### src/rtl/lfsr_encrypt.sv
// rtl/lfsr_encrypt.sv - 64-byte frame encryptor: preamble plus memory bytes XORed with a 6-bit LFSR stream
// Optional macro ENC_PARITY_EN: wdata[7] carries even parity of wdata[6:0].
module lfsr_encrypt (
    input  logic       clk,
    input  logic       init_n,
    input  logic       start,
    input  logic [2:0] ptrn_sel,
    input  logic [5:0] lfsr_init,
    input  logic [3:0] pre_len,
    input  logic [7:0] rdata,
    output logic [7:0] raddr,
    output logic [7:0] waddr,
    output logic       wr_en,
    output logic [7:0] wdata,
    output logic       busy,
    output logic       done
);
    typedef enum logic [1:0] {IDLE, LOAD, RUN, DONE} state_t;

    state_t     state_q, state_d;
    logic [5:0] k_q, k_d;
    logic [5:0] lfsr_q, lfsr_d;
    logic [5:0] taps_q, taps_d;
    logic [3:0] plen_q, plen_d;
    logic       wr_en_q, wr_en_d;
    logic       busy_q, busy_d;
    logic       done_q, done_d;
    logic [7:0] raddr_q, raddr_d;
    logic [7:0] waddr_q, waddr_d;
    logic [7:0] src, xored;

    always_comb begin
        state_d = state_q;
        k_d     = k_q;
        lfsr_d  = lfsr_q;
        taps_d  = taps_q;
        plen_d  = plen_q;
        case (state_q)
            IDLE, DONE: begin
                if (start) state_d = LOAD;
            end
            LOAD: begin
                case (ptrn_sel)
                    3'd1:    taps_d = 6'h2D;
                    3'd2:    taps_d = 6'h30;
                    3'd3:    taps_d = 6'h33;
                    3'd4:    taps_d = 6'h36;
                    3'd5:    taps_d = 6'h39;
                    default: taps_d = 6'h21;
                endcase
                // An all-zero seed would lock the LFSR, so it is replaced by 1.
                lfsr_d  = (lfsr_init == 6'd0) ? 6'h01 : lfsr_init;
                if (pre_len < 4'd7)       plen_d = 4'd7;
                else if (pre_len > 4'd12) plen_d = 4'd12;
                else                      plen_d = pre_len;
                k_d     = 6'd0;
                state_d = RUN;
            end
            RUN: begin
                lfsr_d = {lfsr_q[4:0], ^(lfsr_q & taps_q)};
                k_d    = k_q + 6'd1;
                if (k_q == 6'd63) state_d = DONE;
            end
            default: state_d = IDLE;
        endcase

        // Outputs are registered from the next state so they line up with it.
        wr_en_d = (state_d == RUN);
        busy_d  = (state_d == LOAD) || (state_d == RUN);
        done_d  = (state_d == DONE);
        waddr_d = wr_en_d ? {2'b01, k_d} : 8'd0;
        raddr_d = (wr_en_d && (k_d >= {2'b00, plen_d})) ?
                  ({2'b00, k_d} - {4'b0000, plen_d}) : 8'd0;
    end

    always_ff @(posedge clk) begin
        if (!init_n) begin
            state_q <= IDLE;
            k_q     <= 6'd0;
            lfsr_q  <= 6'd0;
            taps_q  <= 6'd0;
            plen_q  <= 4'd0;
            wr_en_q <= 1'b0;
            busy_q  <= 1'b0;
            done_q  <= 1'b0;
            raddr_q <= 8'd0;
            waddr_q <= 8'd0;
        end else begin
            state_q <= state_d;
            k_q     <= k_d;
            lfsr_q  <= lfsr_d;
            taps_q  <= taps_d;
            plen_q  <= plen_d;
            wr_en_q <= wr_en_d;
            busy_q  <= busy_d;
            done_q  <= done_d;
            raddr_q <= raddr_d;
            waddr_q <= waddr_d;
        end
    end

    // rdata answers raddr within the same cycle, so wdata stays combinational.
    always_comb begin
        src   = (k_q < {2'b00, plen_q}) ? 8'h5F : rdata;
        xored = src ^ {2'b00, lfsr_q};
`ifdef ENC_PARITY_EN
        wdata = wr_en_q ? {^xored[6:0], xored[6:0]} : 8'd0;
`else
        wdata = wr_en_q ? xored : 8'd0;
`endif
    end

    assign wr_en = wr_en_q;
    assign busy  = busy_q;
    assign done  = done_q;
    assign raddr = raddr_q;
    assign waddr = waddr_q;
endmodule
### config.mk
export PLATFORM = asap7
export DESIGN_NAME = lfsr_encrypt
export DESIGN_NICKNAME = d
export VERILOG_FILES = /design/src/rtl/lfsr_encrypt.sv
export SDC_FILE = /design/constraint.sdc
export NUM_CORES = 1
export LEC_CHECK = 0
export BUFFER_PORTS_ARGS = -buffer_cell BUFx3_ASAP7_75t_R
export CAP_MARGIN = 20
export CORE_MARGIN = 1
export CORE_UTILIZATION = 25
export CORNER = WC
export CTS_BUF_LIST = BUFx2_ASAP7_75t_R
export DETAILED_ROUTE_END_ITERATION = 10
export GPL_ROUTABILITY_DRIVEN = 0
export RECOVER_POWER = 100
export SLEW_MARGIN = 10
export SYNTH_ARGS = -nofsm -noshare
export SYNTH_HDL_FRONTEND = slang
export SYNTH_SLANG_ARGS = --single-unit
export TNS_END_PERCENT = 20
### constraint.sdc
# times in ps, capacitances in fF
create_clock -name clk -period 680 [get_ports clk]
set_input_delay 0 -clock clk [delete_from_list [all_inputs] [get_ports clk]]
set_output_delay 0 -clock clk [all_outputs]
set_load 2 [all_outputs]
==> results.md, run 1 <==
* TritonCTS Buffers at 5
* CTS HTree Levels at 2
* Synth Flop Type: DFFHQNx1
* Full die area at 183.8 um^2
* Final Cycle Share at 88.84%
* DRT Pass-1 Iters at 2
* Vias at 2318
* Core Region at 130.4 um^2
* GR Layer Usage M3 at 7.895%
* Post-DR vias/cell at 5.532
* Total Routing Usage GR at 4.289%
* M4 WL post-DR at 54 um
* Mapped cell area at 33.39 um^2
* Final setup violation count at 0
* Worst path cell trace: BUFx2, NAND2x1, AO22x1, OR3x1, AND4x1, OR2x2, INVx1, FAx1, XOR2x2, AND2x2
* Post-place setup slack at 92.76 ps
* Setup bufs post-CTS at 0
* Slew margin rel. at 48.19%
* PortBufs at 49
* Synth Area per Inst at 0.1223 um^2
* Hold Crit Class: in2reg
* Synth-to-Final Area Change at 20.22%
* Reg2reg path depth at 10
* RSZ-0062 raised after global routing: false
* Ys Warns at 1
* Post-DRT Antenna Nets at 0
* Sequential share of power at 48.0%
* Routed length on M2 at 271 um
* Critical path's largest stage delay at 131 ps
* Clock network fraction of total power at 19.8%
* Post-layout total power at 0.1320 mW
* Post-layout util at 30.77%
* Sequential area share after synthesis at 34.93%
* CP endpoint: raddr[4]
* Max Clock Skew at 9.415 ps
* Initial drt markers at 37
* Synth top area cells: DFFHQNx1 (35%), XNOR2x2 (6.7%), AND2x2 (6.3%)
* Critical path class: reg2reg
* Max frequency at 1.655 GHz
* Site Rows at 42
* Post-Synthesis Cells at 273
* Combinational share of power at 32.2%
* CTS sink count at 40
* Final HPWL DP at 498.2 um
* Maxcap violations at 0
* Crit end category: flop
* Wire length per cell at 1.516 um
* Post-synth top cells: INVx1 (42), DFFHQNx1 (40), AND2x2 (24), NOR2x1 (24), OA21x2 (16)
* Reg2reg end: raddr[4]
* Slowest CP cell: DFFHQNx1
* Total grt overflow at 0
* PwrDens at 3288 nW/um^2
* Setup TNS at 0 ps
* Flop2flop setup slack at 76 ps
* CTS Hold Bufs at 19
* Crit path DAT at 666 ps
* Area leader, netlist: DFFHQNx1
* Root Buffer: BUFx2
* Crit path required time at 742 ps
* Launching element type of the critical path: flop
* Yosys top cell area share at 34.93%
* Clock transition at the registers of the reported paths at 61 ps
* Max VDD drop at 0.0006878 V
* Seq cells post-synth at 40
* DR DRC count at 0
* CTS tree: done
* CP startpoint: state_q[1]
* Vias in the first global route at 2206
* Die Width at 13.56 um
* Count leader, synth: INVx1
* Top Ports at 51
* Wirelength, routed at 635 um
* Max FO, Critical Path at 10
* P_int at 0.09058 mW
* Cell leakage power at 513.3 nW
* Status: finished clean
* R2R Path Start: state_q[1]
* Final worst-path setup slack at 75.91 ps
* CP Buf/Inv Count at 2
* Filler instances at 635
* Finished Layout Cells at 419
* Final Hold Viols at 0
* Die Y at 13.56 um
* Switching share of power at 30.98%
* # nets final at 360
* M3 Wirelength at 274 um
* Initial core utilization at 25.60%
* Antenna fix cells at 0
* Worst skew pair latency at 81 ps
* First-pass GRT wire length at 1010 um
* Inst Count DP at 391
* Max Slew Vio Count at 0
* Share of cells above drive strength 1 at 45.97%
* Global route hottest layer: M2
* Least-Margin Pin Slew at 165.8 ps
* Netlist cell types at 36
* Stages on worst setup path at 10
* Psw at 0.04090 mW
* Min Tclk post-route at 604.1 ps
* Largest net degree at the start of global routing at 15
* CTS max path bufs at 2
* Top delay family on crit path: simple AND/OR/NAND/NOR gates
* Resized cells post-CTS at 0
* M2 GRT Util at 9.336%
* Synth async-reset ratio at 0%
* M4 Use GR at 1.788%
==> placed cells by master (no fill, tap or decap), drive strengths merged, types with 3 or more instances in the layout <==
master / netlist / final
AND2: 25 / 25
AND3: 14 / 14
AND4: 3 / 3
AO21: 15 / 15
AO22: 8 / 8
BUF: 18 / 76
DFFHQN: 40 / 40
INV: 44 / 47
NAND2: 7 / 7
NOR2: 24 / 24
OA21: 16 / 16
OA211: 5 / 5
OR2: 8 / 8
OR3: 11 / 11
OR5: 3 / 3
XNOR2: 14 / 14
XOR2: 4 / 4
==> power groups by stage <==
stage / registers, mW / logic, mW / clock network, mW
after floorplan: 0.0649 / 0.0363 / 0
after global placement: 0.0658 / 0.0422 / 0
after detailed placement: 0.0658 / 0.0424 / 0
after CTS: 0.0634 / 0.0441 / 0.0271
after global routing: 0.0636 / 0.0449 / 0.0286
final: 0.0633 / 0.0426 / 0.0261
==> routing by layer <==
layer  vias to the layer above  part of all wire, %
M4                          27                  8.5
M5                           0                  5.5
M3                         126                   43
M1                         988                    -
M7                           -                    0
M6                           0                    0
M2                        1177                   43
==> tightest hold or removal path, stage by stage <==
cell	delay (ps)
BUFx3	20
OA21x2	31
AO21x1	42
NOR2x1	22
==> logic make-up (layout without fill, tap and decap cells) <==
group / count (synthesis) / after routing / share of synthesized area (%)
fa+ha+maj: 2 / 2 / 1.223
flops: 40 / 40 / 34.93
buf+inv: 62 / 123 / 10.79
other cells: 1 / 2 / 0.1310
simple gates: 99 / 99 / 27.51
xor+xnor: 18 / 18 / 8.646
compound gates: 51 / 51 / 16.77
==> flip-flops by register name (all words and copies together), names as in the netlist <==
| signal | count |
|---|---|
| busy | 1 |
| done | 1 |
| k_q | 6 |
| lfsr_q | 6 |
| plen_q | 4 |
| raddr | 7 |
| state_q | 2 |
| taps_q | 6 |
| waddr | 6 |
| wr_en | 1 |
==> how the worst min path moves through the flow <==
stage | start | endpoint | slack, ps | cells past startpoint
5_1_grt | lfsr_init[0] | lfsr_q[0] | 0.9 | 4
6_report | pre_len[2] | plen_q[0] | 6 | 4
3_5_place_dp | init_n | state_q[1] | 57 | 2
2_1_floorplan | init_n | state_q[1] | 3 | 1
4_1_cts | lfsr_init[2] | lfsr_q[2] | 2 | 4
3_3_place_gp | init_n | state_q[1] | 58 | 2
==> area by class of cell <==
| type | instances | area, um^2 | share of cell area, % |
|---|---|---|---|
| Tap cell | 84 | 2.449 | 6.102 |
| Tie cell | 2 | 0.08748 | 0.2179 |
| Multi-Input combinational cell | 170 | 17.90 | 44.61 |
| Clock inverter | 3 | 0.2187 | 0.5449 |
| Timing Repair Buffer | 71 | 5.511 | 13.73 |
| Clock buffer | 5 | 0.3645 | 0.9081 |
| Inverter | 44 | 1.939 | 4.831 |
| Sequential cell | 40 | 11.66 | 29.06 |
==> metrics by stage <==
stage | area [um^2] | hold slack, ps
floorplan | 33.43 | 2.857
global placement | 38.67 | 57.53
detailed placement | 38.67 | 57.11
CTS | 40.63 | 2.283
global route | 40.14 | 0.8562
finish | 40.14 | 5.577
Note: power is estimated with default switching activity, not from simulation.
==> inputs of run 2 (changes only) <==
--- a/config.mk
+++ b/config.mk
@@ -13,6 +13,8 @@
 export CTS_BUF_LIST = BUFx2_ASAP7_75t_R
 export DETAILED_ROUTE_END_ITERATION = 10
 export GPL_ROUTABILITY_DRIVEN = 0
+export GPL_TIMING_DRIVEN = 0
+export HOLD_SLACK_MARGIN = 3.0
 export RECOVER_POWER = 100
 export SLEW_MARGIN = 10
 export SYNTH_ARGS = -nofsm -noshare
==> results.md, run 2 (same netlist as run 1, synthesis figures left out) <==
* Combinational share of power at 34.1% (+1.9 points)
* Status: finished clean
* Synth-to-Final Area Change at 23.58%
* Root Buffer: BUFx2
* Commonest non-fill, non-tap cell in the layout: BUFx2
* M4 Use GR at 1.811% (+0.022 points)
* Worst skew pair latency at 81 ps (about the same)
* Final worst-path setup slack at 80.19 ps (+4.282 ps)
* Crit path DAT at 660 ps (-6 ps)
* PwrDens at 3206 nW/um^2 (-2.5%)
* Min Tclk post-route at 599.8 ps (-4.282 ps)
* Post-DR vias/cell at 5.309 (-4.0%)
* Global route hottest layer: M2
* Full die area at 183.8 um^2 (unchanged)
* Hold Crit Class: in2reg
* DRT Pass-1 Iters at 2 (unchanged)
* M2 GRT Util at 9.222% (-0.11 points)
* Least-Margin Pin Slew at 164.0 ps (-1.813 ps)
* Clock network fraction of total power at 18.5% (-1.3 points)
* Site Rows at 42 (unchanged)
* Top Ports at 51 (unchanged)
* Final non-filler cell area at 41.26 um^2 (+2.8%)
* DR DRC count at 0 (unchanged)
* Wire length per cell at 1.434 um (-5.4%)
* TritonCTS Buffers at 5 (unchanged)
* Post-DRT Antenna Nets at 0 (unchanged)
* # nets final at 375 (+4.2%)
* Post-place setup slack at 129.9 ps (+37.09 ps)
* Launching element type of the critical path: flop
* Cell leakage power at 540.1 nW (+5.2%)
* Slowest CP cell: DFFHQNx1
* Max frequency at 1.667 GHz (+0.71%)
* M4 WL post-DR at 56 um (+3.7%)
* Maxcap violations at 0 (unchanged)
* Crit end category: flop
* Critical path's largest stage delay at 112 ps (-19 ps)
* Final Cycle Share at 88.21% (-0.63 points)
* Largest net degree at the start of global routing at 13 (-2)
* M3 Wirelength at 278 um (+1.5%)
* CTS tree: done
* Initial core utilization at 25.60% (unchanged)
* Worst path cell trace: INVx2, BUFx2, NAND2x1, AO22x1, BUFx2, OR3x1, AND4x1, OR2x2, INVx1, FAx1, XOR2x2, AND2x2
* Final Hold Viols at 0 (unchanged)
* Total Routing Usage GR at 4.305% (+0.016 points)
* Core Region at 130.4 um^2 (unchanged)
* Critical path's most frequent cell: BUFx2
* Max FFs per register at 7 (unchanged)
* CTS HTree Levels at 2 (unchanged)
* Critical path class: reg2reg
* Initial drt markers at 10 (-73%)
* PortBufs at 49 (unchanged)
* Final HPWL DP at 503.4 um (+1.0%)
* Wirelength, routed at 621 um (-2.2%)
* First-pass GRT wire length at 1003 um (-0.69%)
* Hold Startpoint: init_n
* Psw at 0.04013 mW (-1.9%)
* Vias at 2299 (-0.82%)
* Die Y at 13.56 um (unchanged)
* Clock transition at the registers of the reported paths at 60 ps (about the same)
* Sequential share of power at 47.4% (-0.6 points)
* Final setup violation count at 0 (unchanged)
* Switching share of power at 30.34% (-0.65 points)
* Max Clock Skew at 9.349 ps (-0.06525 ps)
* Crit path required time at 740 ps (about the same)
* CTS max path bufs at 2 (unchanged)
* Placed instance area at 40.17 um^2 (+3.9%)
* Slew margin rel. at 48.76% (+0.57 points)
* Die Width at 13.56 um (unchanged)
* Total grt overflow at 0 (unchanged)
* Max VDD drop at 0.0007140 V (+3.8%)
* P_int at 0.09161 mW (+1.1%)
* Most frequent cells in the layout: BUFx2 (65), INVx1 (43), DFFHQNx1 (40)
* Vias in the first global route at 2241 (+1.6%)
* Antenna fix cells at 0 (unchanged)
* CTS sink count at 40 (unchanged)
* R2R Path Start: state_q[0]
* Max FO, Critical Path at 10 (unchanged)
* Setup bufs post-CTS at 0 (unchanged)
* Max Slew Vio Count at 0 (unchanged)
* CP startpoint: state_q[0]
* Routed length on M2 at 255 um (-5.9%)
* Post-layout util at 31.63% (+0.86 points)
* RSZ-0062 raised after global routing: false
* GR Layer Usage M3 at 8.216% (+0.32 points)
* Setup TNS at 0 ps (unchanged)
* Share of cells above drive strength 1 at 48.14% (+2.2 points)
* Filler instances at 639 (+0.63%)
run 2: timing repair:
item,4_1_cts,5_1_grt
resized for setup,0,0
hold buffers,19,0
setup endpoints to repair,0,0
endpoints found under the hold margin,19,0
run 2: path summary, 6_finish.rpt:
check / end / slack (ps) / cells past startpoint
setup / recovery: raddr[4] / 80 / 12
hold reg to reg: taps_q[5] / 82 / 1
setup reg to reg: raddr[4] / 80 / 12
hold / removal: k_q[5] / 7 / 4
run 2: area by class of cell:
class / count / area (um^2) / area share, %
plain buffers: 18 / 1.414 / 3.428
clock buffers: 5 / 0.3645 / 0.8834
clock inverters: 2 / 0.1458 / 0.3534
inverters: 44 / 1.939 / 4.700
multi-input cells: 170 / 17.90 / 43.39
flip-flops and latches: 40 / 11.66 / 28.27
well taps: 84 / 2.449 / 5.936
tie cells: 2 / 0.08748 / 0.2120
repair buffers: 68 / 5.293 / 12.83
run 2: stage by stage:
stage | cells | hold slack (ps) | total power [mW]
final | 433 | 7.074 | 0.1323
after global routing | 433 | 3.255 | 0.1373
after CTS | 433 | 4.266 | 0.1357
after detailed placement | 407 | 40.82 | 0.1112
after global placement | 407 | 40.11 | 0.1107
after floorplan | 274 | 2.857 | 0.1012
run 2: layer usage:
layer  part of all wire, %  vias up
M7                       0        -
M6                       0        0
M5                     5.0        0
M4                     9.0       28
M3                      45       95
M2                      41     1159
M1                       -     1017
run 2: power groups by stage:
stage / clock network, mW / registers (mW) / logic (mW)
3_5_place_dp: 0 / 0.0653 / 0.0459
3_3_place_gp: 0 / 0.0653 / 0.0454
4_1_cts: 0.0254 / 0.0629 / 0.0475
5_1_grt: 0.0266 / 0.0631 / 0.0476
6_report: 0.0245 / 0.0627 / 0.0451
2_1_floorplan: 0 / 0.0649 / 0.0363
run 2: critical path: cells and delay by family, from the launching register on:
kind,cells,cell delay [ps]
xor+xnor,1,41
buf+inv,4,125
flops,1,112
simple gates,5,208
compound gates,1,58
fa+ha+maj,1,33
==> inputs of run 3 (changes only) <==
--- a/config.mk
+++ b/config.mk
@@ -15,7 +15,6 @@
 export GPL_ROUTABILITY_DRIVEN = 0
 export GPL_TIMING_DRIVEN = 0
 export HOLD_SLACK_MARGIN = 3.0
-export RECOVER_POWER = 100
 export SLEW_MARGIN = 10
 export SYNTH_ARGS = -nofsm -noshare
 export SYNTH_HDL_FRONTEND = slang
==> results.md, run 3 (same netlist as run 1, synthesis figures left out) <==
* Setup TNS at 0 ps (unchanged)
* Crit path required time at 740 ps (about the same)
* Max frequency at 1.779 GHz (+6.7%)
* Antenna fix cells at 0 (unchanged)
* Final Hold Viols at 0 (unchanged)
* Cell leakage power at 578.2 nW (+7.1%)
* Psw at 0.04059 mW (+1.2%)
* Final setup violation count at 0 (unchanged)
* Total Routing Usage GR at 4.305% (unchanged)
* Vias in the first global route at 2241 (unchanged)
* Commonest non-fill, non-tap cell in the layout: BUFx3
* # nets final at 375 (unchanged)
* PwrDens at 3197 nW/um^2 (-0.27%)
* TritonCTS Buffers at 5 (unchanged)
* Wire length per cell at 1.432 um (-0.16%)
* Hold Crit Class: in2reg
* Root Buffer: BUFx2
* Total grt overflow at 0 (unchanged)
* Most frequent cells in the layout: BUFx3 (54), INVx1 (42), DFFHQNx1 (40)
* Sequential share of power at 46.8% (-0.6 points)
* Least-Margin Pin Slew at 163.5 ps (-0.5009 ps)
* Die Width at 13.56 um (unchanged)
* Max Clock Skew at 9.964 ps (+0.6141 ps)
* Resized cells post-CTS at 0 (unchanged)
* Core Region at 130.4 um^2 (unchanged)
* Maxcap violations at 0 (unchanged)
* R2R Path Start: state_q[1]
* Final Cycle Share at 82.65% (-5.6 points)
* DRT Pass-1 Iters at 3 (+1)
* Launching element type of the critical path: flop
* Initial drt markers at 10 (unchanged)
* Synth-to-Final Area Change at 25.98%
* Clock transition at the registers of the reported paths at 60 ps (about the same)
* Hold path cells at 4 (unchanged)
* Max Slew Vio Count at 0 (unchanged)
* Clock network fraction of total power at 18.2% (-0.3 points)
* Reg2reg path depth at 10 (-2)
* M3 Wirelength at 277 um (-0.36%)
* Max FO, Critical Path at 8 (-2)
* Critical path class: reg2reg
* Reg2reg end: raddr[4]
* Post-DR vias/cell at 5.351 (+0.78%)
* M4 WL post-DR at 56 um (unchanged)
* Finished Layout Cells at 433 (unchanged)
* Min Tclk post-route at 562.0 ps (-37.79 ps)
* Hold Path Sink: wr_en
* Max FFs per register at 7 (unchanged)
* Top Ports at 51 (unchanged)
* First-pass GRT wire length at 1003 um (unchanged)
* CTS sink count at 40 (unchanged)
* Crit path DAT at 622 ps (-38 ps)
* CTS HTree Levels at 2 (unchanged)
* RSZ-0062 raised after global routing: false
* Hold Startpoint: init_n
* PortBufs at 49 (unchanged)
* Die Y at 13.56 um (unchanged)
* Full die area at 183.8 um^2 (unchanged)
* Switching share of power at 30.18% (-0.15 points)
* Largest net degree at the start of global routing at 13 (unchanged)
* Vias at 2317 (+0.78%)
* Site Rows at 42 (unchanged)
* Wirelength, routed at 620 um (-0.16%)
* Inst Count DP at 407 (unchanged)
* Worst skew pair latency at 81 ps (about the same)
* Combinational share of power at 35.0% (+0.9 points)
* Initial core utilization at 25.60% (unchanged)
* Post-DRT Antenna Nets at 0 (unchanged)
* DR DRC count at 0 (unchanged)
* Max VDD drop at 0.0007187 V (+0.67%)
* CTS tree: done
* Final HPWL DP at 503.4 um (unchanged)
* Crit end category: flop
* Routed length on M2 at 254 um (-0.39%)
* P_int at 0.09332 mW (+1.9%)
* Share of cells above drive strength 1 at 48.71% (+0.57 points)
* Flop2flop setup slack at 118 ps (+38 ps)
* Status: finished clean
* Slew margin rel. at 48.92% (+0.16 points)
* Post-layout util at 32.25% (+0.61 points)
* CTS max path bufs at 2 (unchanged)
[run 3: timing repair]
item / in CTS / in global routing
hold buffers: 19 / 0
hold endpoints to repair: 19 / 0
setup buffers: 0 / 0
setup endpoints to repair: 0 / 0
[run 3: worst max path at each step]
stage	to	start	cells past startpoint
finish	raddr[4]	state_q[1]	10
global route	raddr[4]	state_q[1]	10
CTS	raddr[4]	state_q[1]	10
detailed placement	raddr[4]	state_q[1]	10
global placement	raddr[4]	state_q[1]	10
floorplan	raddr[4]	state_q[1]	10
[run 3: final cells by class]
cell class | instances | area (um^2)
fill | 636 | 88.37
clock inverter | 2 | 0.1458
clock buffer | 5 | 0.3645
timing repair buffer | 68 | 5.672
sequential | 40 | 11.66
inverter | 44 | 1.954
multi-input combinational | 170 | 18.08
tap | 84 | 2.449
buffer | 18 | 1.648
tie | 2 | 0.08748
[run 3: critical path, cell delays in order (launching register included)]
cell	delay [ps]
DFFHQNx1	133
INVx2	49
OA21x2	45
AO21x1	52
OR4x1	63
AND4x1	31
OR2x2	38
INVx1	18
FAx1	28
XOR2x2	55
AND2x2	28
[run 3: layer usage]
metal	GRT usage, %	share of wire, %	vias up
M1	-	-	1017
M2	9.222	41	1177
M3	8.216	45	95
M4	1.811	9.0	28
M5	1.870	5.2	0
M6	0	0	0
M7	0	0	-
[run 3: power by group through the flow]
stage	Clock [mW]	Combinational (mW)	Sequential (mW)
2_1_floorplan	0	0.0363	0.0649
3_3_place_gp	0	0.0454	0.0653
3_5_place_dp	0	0.0459	0.0653
4_1_cts	0.0254	0.0475	0.0629
5_1_grt	0.0266	0.0496	0.0632
6_report	0.0245	0.0471	0.0629
[run 3: per-stage QoR]
stage	area (um^2)	hold WS [ps]	power [mW]	setup slack [ps]
global route	42.06	3.255	0.1394	96.17
global placement	40.17	40.11	0.1107	132.7
CTS	42.06	4.266	0.1357	117.7
finish	42.06	5.470	0.1345	118.0
detailed placement	40.17	40.82	0.1112	129.9
floorplan	33.43	2.857	0.1012	157.9
